===== src/rtl/freq_autorange.sv =====
// freq_autorange: auto-ranging stage between the gated BCD frequency counter
// and the 4-digit seven-segment controller.
// A lock strobe captures the whole BCD count into a shadow register. The most
// significant non-zero digit is then found by scanning down one digit per
// clock. From that digit the block derives a 4-digit display window, a
// decimal-point position and a Hz/kHz/MHz range code, and presents them as a
// registered result with a one-cycle valid strobe.
// Optional feature: define FREQ_AUTORANGE_BLANK_EN to enable leading-zero
// blanking on Hz-range results. When the macro is undefined, blank_o is tied
// to zero.
module freq_autorange #(
    parameter int DIG_IN = 8
) (
    input  logic                clk,
    input  logic                rst_n,
    input  logic [4*DIG_IN-1:0] bcd_i,
    input  logic                bcd_valid_i,
    input  logic                hold_i,
    output logic [15:0]         data_o,
    output logic [3:0]          dp_o,
    output logic [1:0]          range_o,
    output logic [3:0]          blank_o,
    output logic                valid_o,
    output logic                busy_o
);

    typedef enum logic [1:0] {
        IDLE,
        SCAN,
        EMIT
    } state_t;

    state_t              state;
    logic [4*DIG_IN-1:0] shadow;
    logic [3:0]          idx;
    logic [3:0]          msd;

    logic [3:0]          cur_digit;
    logic [3:0]          win_lo;
    logic [15:0]         window;
    logic [1:0]          range_next;
    logic [3:0]          range_x3;
    logic [3:0]          dp_pos;
    logic [3:0]          dp_next;

    // Select the shadow digit that the scan is currently inspecting.
    always_comb begin
        cur_digit = 4'd0;
        for (int k = 0; k < DIG_IN; k++) begin
            if (idx == 4'(k)) begin
                cur_digit = shadow[4*k +: 4];
            end
        end
    end

    // Cut the 4-digit window whose top digit is the msd; the lower digits are truncated, not rounded.
    always_comb begin
        win_lo = msd - 4'd3;
        window = 16'h0000;
        for (int j = 0; j < 4; j++) begin
            for (int k = 0; k < DIG_IN; k++) begin
                if (win_lo + 4'(j) == 4'(k)) begin
                    window[4*j +: 4] = shadow[4*k +: 4];
                end
            end
        end
    end

    // Range code is ceil((msd-3)/3); the decimal point falls 3r-l digits from the right.
    always_comb begin
        if (msd <= 4'd3) begin
            range_next = 2'd0;
        end else if (msd <= 4'd6) begin
            range_next = 2'd1;
        end else if (msd <= 4'd9) begin
            range_next = 2'd2;
        end else begin
            range_next = 2'd3;
        end
        range_x3 = {2'b00, range_next} + {1'b0, range_next, 1'b0};
        dp_pos   = range_x3 - win_lo;
        case (dp_pos)
            4'd1:    dp_next = 4'b0010;
            4'd2:    dp_next = 4'b0100;
            4'd3:    dp_next = 4'b1000;
            default: dp_next = 4'b0000;
        endcase
    end

`ifdef FREQ_AUTORANGE_BLANK_EN
    logic [3:0] blank_next;

    // Blank leading zeros of a Hz-range result; the units position always stays lit.
    always_comb begin
        blank_next    = 4'b0000;
        blank_next[3] = (window[15:12] == 4'd0);
        blank_next[2] = blank_next[3] && (window[11:8] == 4'd0);
        blank_next[1] = blank_next[2] && (window[7:4] == 4'd0);
        if (range_next != 2'd0) begin
            blank_next = 4'b0000;
        end
    end
`endif

    // Capture / scan / emit sequencer with registered outputs.
    always_ff @(posedge clk or negedge rst_n) begin
        if (!rst_n) begin
            state   <= IDLE;
            shadow  <= '0;
            idx     <= 4'd0;
            msd     <= 4'd3;
            data_o  <= 16'h0000;
            dp_o    <= 4'b0000;
            range_o <= 2'd0;
            valid_o <= 1'b0;
            busy_o  <= 1'b0;
`ifdef FREQ_AUTORANGE_BLANK_EN
            blank_o <= 4'b0000;
`endif
        end else begin
            valid_o <= 1'b0;
            case (state)
                IDLE: begin
                    if (bcd_valid_i && !hold_i) begin
                        shadow <= bcd_i;
                        idx    <= 4'(DIG_IN - 1);
                        busy_o <= 1'b1;
                        state  <= SCAN;
                    end
                end
                SCAN: begin
                    if (cur_digit != 4'd0 || idx == 4'd3) begin
                        msd   <= idx;
                        state <= EMIT;
                    end else begin
                        idx <= idx - 4'd1;
                    end
                end
                EMIT: begin
                    data_o  <= window;
                    dp_o    <= dp_next;
                    range_o <= range_next;
`ifdef FREQ_AUTORANGE_BLANK_EN
                    blank_o <= blank_next;
`endif
                    valid_o <= 1'b1;
                    busy_o  <= 1'b0;
                    state   <= IDLE;
                end
                default: begin
                    state  <= IDLE;
                    busy_o <= 1'b0;
                end
            endcase
        end
    end

`ifndef FREQ_AUTORANGE_BLANK_EN
    assign blank_o = 4'b0000;
`endif

endmodule

===== config.mk =====
export PLATFORM = ihp-sg13g2
export DESIGN_NAME = freq_autorange
export DESIGN_NICKNAME = d
export VERILOG_FILES = /design/src/rtl/freq_autorange.sv
export SDC_FILE = /design/constraint.sdc
export NUM_CORES = 1
export LEC_CHECK = 0
export ABC_CLOCK_PERIOD_IN_PS = 2400
export BUFFER_PORTS_ARGS = -buffer_cell sg13g2_buf_2
export CAP_MARGIN = 20
export CORE_MARGIN = 20
export CORE_UTILIZATION = 55
export CTS_CLUSTER_DIAMETER = 200
export CTS_CLUSTER_SIZE = 8
export DETAILED_ROUTE_END_ITERATION = 10
export PLACE_DENSITY_LB_ADDON = 0.08
export SLEW_MARGIN = 20
export SYNTH_ARGS = -nofsm -noshare
export SYNTH_HDL_FRONTEND = slang
export SYNTH_SLANG_ARGS = --single-unit
export TNS_END_PERCENT = 30

===== constraint.sdc =====
create_clock -name clk -period 2.4 [get_ports clk]
set_input_delay 0.48 -clock clk [delete_from_list [all_inputs] [get_ports clk]]
set_output_delay 0.48 -clock clk [all_outputs]
set_load 0.01 [all_outputs]

==> metrics.yaml, run 1 <==
global_routing:
  first_global_vias: 3326
  antenna_found_initial: 0
  groute.usage.overall: 0.0906
  grt-ovfl-total: 0
  first_pass_grt_wire_length_um: 22100
  maximum_number_of_pins_on_one_net_before_global_route_repair: 17
route:
  post_route_drc: 0
  drt-vias-per-instance: 6.78
  wirelength_um: 14300
  routed_length_per_placed_instance_um: 29.8
  route.antenna.remaining_nets: 0
  drt_pre_antenna_iters: 5
  via_count: 3239
  drt_iter0_drc: 279
cts:
  cts_resized: 0
  clock_tree.root_cell: "sg13g2_buf_4"
  max-clock-path-buffers: 2
  tritoncts_clock_tree: "built"
  cts_hold_buffers: 0
  clock_tree.htree_level_count: 4
  cts_setup_buffers: 0
  clk_latency_ns: 0.34
  clock_sink_count: 65
  clk_transition_reported_paths_ns: 0.03
  cts_made_buffers: 17
floorplan:
  floorplan.core_area_sq_mm: 0.0115
  taps: 0
  floorplan.die_area_sq_mm: 0.0224
  die_w_um: 150
  initial_utilization: 0.573
  fp-row-count: 28
  die_h_um: 150
  i_o_pins: 64
critical_path:
  crit_path_end_kind: "register"
  timing.critical_path.arrival_ns: 1.85
  critical_path_peak_fanout: 8
  path_class: "reg2reg"
  critPathRequiredTime_ns: 2.62
  startpoint_type: "register"
timing:
  fin_worst_skew_ns: 0.00306
  fmax_mhz: 615
  maxSlewHeadroom: 0.826
  finalMaxSlewViolations: 0
  rsz0062_at_grt: "no"
  final_setup_violations: 0
  final.period_utilization: 0.678
  worst_slew_pin_slew_ns: 0.435
  fin_setup_tns_ns: 0
  final.min_clock_period_ns: 1.63
  fanout_violations: 1
  finalHoldViolations: 0
yosys:
  syn-mean-instance-area_sq_um: 17.8
  yosys.area.top_type: "sg13g2_dfrbpq_1"
  yosysSeqAreaShare: 0.482
  postSynth.topFlopCell: "sg13g2_dfrbpq_1"
  postSynthRegisterBits: 65
  yosys.area.top_type_share: 0.482
  synth.cell_area_sq_mm: 0.00660
  post_synth_main_area_contributors: "sg13g2_dfrbpq_1 (48%), sg13g2_mux2_1 (14%), sg13g2_a22oi_1 (6.4%), sg13g2_a221oi_1 (2.9%), sg13g2_buf_1 (2.5%)"
  synthMostInstantiatedCell: "sg13g2_dfrbpq_1"
  yosys_warnings: 1
  synth.distinct_cells: 32
  netlist_top_cells_count: "sg13g2_dfrbpq_1 (65), sg13g2_mux2_1 (52), sg13g2_a22oi_1 (39)"
  syn_inst: 370
final_layout:
  fin_cells: 478
  fillers: 572
  antenna_cells: 0
  ff_latch_area_sq_mm: 0.00318
  multiInputGateArea_sq_mm: 0.00305
  nets: 501
  areaGrowthSynthToFinish_pct: 16.4
  post_route_cells_drive_above_1_share: 0.167
placed_design:
  dp.cells: 446
  place_congestion: 0.520
  port_buffers: 58
  place_hpwl_um: 10900
power:
  cellLeakagePower_nw: 285
  irDropWorstVdd_mv: 6.94
  powerDensity_mw_per_mm2: 606
status:
  violations: "max-fanout violations"
  outcome: "complete, but fails checks"
min_path:
  hold_class: "reg2reg"
run:
  timing.max_cap.violations: 0
-- registers in the layout, summed over array words and instances, names as in the netlist --
name and cells:
shadow 32, dp_o 3, msd 4, state 2, busy_o 1, data_o 16, range_o 2, idx 4
valid_o 1
-- where the power goes --
part	total [W]	internal, W	switching, W
Sequential	0.00252	0.00211	0.000403
Clock	0.000846	0.000521	0.000325
Combinational	0.00130	0.000694	0.000606
-- cell families (layout without fill, tap and decap cells) --
kind of cell	after synthesis	count (layout)	synth area share
buffers and inverters	48	152	0.0544
other	1	5	0.00110
muxes	52	52	0.143
DFF	65	65	0.482
and+or+nand+nor	123	123	0.180
xor gates and xnor gates	2	2	0.00440
AOI/OAI and AO/OA	79	79	0.135
-- through the flow --
step / hold slack [ns] / setup WS [ns] / utilization / cell area (sq um) / power (W)
after floorplan: 0.287 / 1.11 / - / 6630 / 0.00330
after global placement: 0.271 / 0.848 / 0.626 / 7220 / 0.00381
after detailed placement: 0.275 / 0.828 / 0.626 / 7220 / 0.00382
after CTS: 0.289 / 0.823 / 0.667 / 7690 / 0.00467
after global routing: 0.285 / 0.683 / 0.667 / 7690 / 0.00490
final: 0.289 / 0.773 / 0.667 / 7690 / 0.00466
-- placed cells by master (no fill, tap or decap), types with 12 or more instances in the layout --
master / count
sg13g2_buf_2: 58
sg13g2_nor2_1: 20
sg13g2_mux2_1: 52
sg13g2_nand2_1: 20
sg13g2_o21ai_1: 14
sg13g2_a221oi_1: 13
sg13g2_buf_8: 16
sg13g2_buf_1: 43
sg13g2_inv_1: 34
sg13g2_nand4_1: 12
sg13g2_nand2b_1: 15
sg13g2_dfrbpq_1: 65
sg13g2_a22oi_1: 39
-- layer usage --
metal,track usage,vias up,wire (um)
Metal5,0,-,78
Metal4,0.00252,6,973
Metal3,0.149,155,6640
Metal2,0.219,1469,6570
Metal1,-,1609,-
-- critical path: stages, from the launching register on --
cell             delay [ns]
sg13g2_dfrbpq_1        0.25
sg13g2_buf_1           0.16
sg13g2_buf_1           0.14
sg13g2_nor2b_1         0.08
sg13g2_buf_1           0.14
sg13g2_and2_1          0.14
sg13g2_buf_1           0.16
sg13g2_a22oi_1         0.11
sg13g2_nand4_1         0.18
sg13g2_mux2_1          0.15
-- area by class of cell --
type                            instances  share of cell area
Timing Repair Buffer                  101               0.109
Sequential cell                        65               0.414
Clock inverter                         15              0.0106
Tie cell                                5             0.00472
Multi-Input combinational cell        256               0.397
Inverter                               19              0.0134
Clock buffer                           17              0.0510
-- final timing paths --
| check | from | endpoint | slack (ns) | depth (start not counted) |
|---|---|---|---|---|
| worst max register to register | msd[3] | data_o[11] | 0.77 | 9 |
| worst max-delay path | msd[3] | data_o[11] | 0.77 | 9 |
| max in group asynchronous | rst_n | shadow[28] | 1.50 | 3 |
| min in group asynchronous | rst_n | shadow[7] | 0.38 | 1 |
| worst min register to register | range_o[1] | range_o[1] | 0.29 | 2 |
| worst min-delay path | range_o[1] | range_o[1] | 0.29 | 2 |
Note: power is estimated with default switching activity, not from simulation.
==> run 2, diff against run 1 <==
--- a/config.mk
+++ b/config.mk
@@ -5,11 +5,11 @@
 export SDC_FILE = /design/constraint.sdc
 export NUM_CORES = 1
 export LEC_CHECK = 0
-export ABC_CLOCK_PERIOD_IN_PS = 2400
+export ABC_CLOCK_PERIOD_IN_PS = 1490
 export BUFFER_PORTS_ARGS = -buffer_cell sg13g2_buf_2
 export CAP_MARGIN = 20
 export CORE_MARGIN = 20
-export CORE_UTILIZATION = 55
+export CORE_UTILIZATION = 52
 export CTS_CLUSTER_DIAMETER = 200
 export CTS_CLUSTER_SIZE = 8
 export DETAILED_ROUTE_END_ITERATION = 10
==> constraint.sdc (replaced) <==
create_clock -name clk -period 1.49 [get_ports clk]
set_input_delay 0.298 -clock clk [delete_from_list [all_inputs] [get_ports clk]]
set_output_delay 0.298 -clock clk [all_outputs]
set_load 0.01 [all_outputs]
==> metrics.yaml, run 2 (synthesis gave the netlist of run 1 again) <==
status:
  outcome: "complete, but fails checks"
  violations: "max-fanout violations"
power:
  pwr-share-comb: 0.303  # +0.024
  p_sw_w: 0.00213  # +60%
  cellLeakagePower_nw: 322  # +13%
  switching_share_of_total_power: 0.282  # -0.00403
  power.share.sequential: 0.519  # -0.021
  total_power_w: 0.00756  # +62%
  irDropWorstVdd_mv: 7.47  # +7.5%
  powerDensity_mw_per_mm2: 964  # +59%
  clkPwrFrac: 0.178  # -0.003
  cell_internal_pwr_w: 0.00543  # +63%
critical_path:
  crit_buf_inv: 1  # -3
  startpoint_type: "register"
  path_class: "reg2reg"
  path_cells: "inv_1 > nor4_1 > nor4_1 > nor4_2 > mux2_1"
  crit_path_max_incr_delay_ns: 0.28  # +0.03 ns
  critPathRequiredTime_ns: 1.70  # -0.92 ns
  timing.critical_path.arrival_ns: 1.56  # -0.29 ns
  critical_path_peak_fanout: 6  # -2
  top_family_by_delay_on_critical_path: "simple AND/OR/NAND/NOR gates"
  cpMaxStageDelayCell: "sg13g2_nor4_2"
  crit_path_end_kind: "register"
  critPathMostFrequentCell: "sg13g2_nor4_1"
global_routing:
  grt.metal4_usage: 0.000783  # -0.00174
  groute.usage.overall: 0.0850  # -0.00554
  grt-busiest-layer: "Metal2"
  grt-ovfl-total: 0  # unchanged
  maximum_number_of_pins_on_one_net_before_global_route_repair: 17  # unchanged
  antenna_found_initial: 0  # unchanged
  first_global_vias: 3282  # -1.3%
  global_route.usage.metal2: 0.210  # -0.00925
  groute.layer.metal3.usage: 0.138  # -0.0109
  first_pass_grt_wire_length_um: 22200  # +0.58%
cts:
  clock_sink_count: 65  # unchanged
  max-clock-path-buffers: 2  # unchanged
  cts_hold_buffers: 0  # unchanged
  clock_tree.root_cell: "sg13g2_buf_4"
  clock_tree.htree_level_count: 4  # unchanged
  cts_setup_buffers: 0  # unchanged
  cts_resized: 0  # unchanged
  tritoncts_clock_tree: "built"
  clk_transition_reported_paths_ns: 0.04  # about the same
  cts_made_buffers: 17  # unchanged
  clk_latency_ns: 0.33  # about the same
floorplan:
  die_h_um: 153  # +2.1%
  initial_utilization: 0.536  # -0.0363
  die_w_um: 153  # +2.1%
  i_o_pins: 64  # unchanged
  floorplan.die_area_sq_mm: 0.0233  # +4.2%
  taps: 0  # unchanged
  fp-row-count: 29  # +3.6%
  floorplan.core_area_sq_mm: 0.0123  # +6.8%
final_layout:
  reg_top3: "shadow x32, data_o x16"
  fin_cells: 496  # +3.8%
  post_route_cells_drive_above_1_share: 0.183  # +0.0161
  finish.utilization: 0.637  # -0.0296
  nets: 519  # +3.6%
  antenna_cells: 0  # unchanged
  areaGrowthSynthToFinish_pct: 18.8
  regMostFlops: "shadow"
  most_frequent_standard_cell_in_the_layout_excluding_fill_and_tap_cells: "sg13g2_buf_2"
  layout_common_cells: "sg13g2_buf_2 (68), sg13g2_dfrbpq_1 (65), sg13g2_mux2_1 (52)"
  largest_register_ff_count: 32  # unchanged
route:
  route.antenna.remaining_nets: 0  # unchanged
  routed_length_per_placed_instance_um: 28.9  # -3.2%
  post_route_drc: 0  # unchanged
  drt_iter0_drc: 273  # -2.2%
  wirelength_um: 14300  # +0.42%
  drt_pre_antenna_iters: 4  # -1
  drt-vias-per-instance: 6.60  # -2.6%
  via_count: 3275  # +1.1%
timing:
  finalHoldViolations: 0  # unchanged
  fin_setup_tns_ns: 0  # unchanged
  fin_worst_skew_ns: 0.00510  # +0.00204 ns
  final_setup_violations: 0  # unchanged
  rsz0062_at_grt: "no"
  fmax_mhz: 741  # +21%
  finalMaxSlewViolations: 0  # unchanged
  maxSlewHeadroom: 0.864  # +0.0374
  final.period_utilization: 0.906  # +0.228
  fanout_violations: 1  # unchanged
  worst_slew_pin_slew_ns: 0.342  # -0.0937 ns
  final.min_clock_period_ns: 1.35  # -0.277 ns
placed_design:
  port_buffers: 58  # unchanged
  place_hpwl_um: 11400  # +4.9%
  dp.cells: 464  # +4.0%
  place_congestion: 0.525  # +0.85%
min_path:
  hold_class: "in2reg"
run:
  timing.max_cap.violations: 0  # unchanged
-- run 2: cell types whose count changed in the layout (fill, tap and decap cells not counted) --
cell	change
sg13g2_buf_2	+10
sg13g2_buf_4	+1
sg13g2_buf_1	+7
-- run 2: cell type report --
| class | instances | area, sq um |
|---|---|---|
| clock buffers | 17 | 392 |
| clock inverters | 15 | 81.6 |
| fillers | 646 | 4470 |
| inverters | 19 | 103 |
| multi-input cells | 256 | 3050 |
| flip-flops and latches | 65 | 3180 |
| tie cells | 5 | 36.3 |
| repair buffers | 119 | 994 |
-- run 2: path summary, 6_finish.rpt --
check / endpoint / startpoint / cells past startpoint / slack (ns)
hold reg to reg: dp_o[2] / dp_o[2] / 2 / 0.28
setup / recovery: idx[0] / idx[2] / 5 / 0.14
hold / removal: shadow[12] / bcd_i[12] / 3 / 0.12
max in group asynchronous: shadow[30] / rst_n / 3 / 0.88
setup reg to reg: idx[0] / idx[2] / 5 / 0.14
min in group asynchronous: shadow[9] / rst_n / 1 / 0.14
-- run 2: routing by layer --
layer   wire length [um]  part of all wire
Metal5                27            0.0019
Metal4               876             0.061
Metal3              6570              0.46
Metal2              6860              0.48
-- run 2: power groups by stage --
| stage | clock [W] | sequential (W) | combinational [W] |
|---|---|---|---|
| after floorplan | 0 | 0.00384 | 0.00148 |
| after global placement | 0 | 0.00394 | 0.00226 |
| after detailed placement | 0 | 0.00395 | 0.00228 |
| after CTS | 0.00138 | 0.00393 | 0.00229 |
| after global routing | 0.00145 | 0.00401 | 0.00250 |
| final | 0.00135 | 0.00392 | 0.00229 |
-- run 2: worst min-delay path, stage by stage --
cell and delay (ns):
sg13g2_buf_2 0.06, sg13g2_nand2_1 0.03, sg13g2_o21ai_1 0.04
-- run 2: per-stage QoR --
stage	instance area [sq um]	hold slack, ns	setup WS [ns]
floorplan	6630	0.287	0.248
global placement	7370	0.271	0.158
detailed placement	7370	0.276	0.144
CTS	7850	0.109	0.132
global route	7850	0.106	0.0292
finish	7850	0.123	0.140
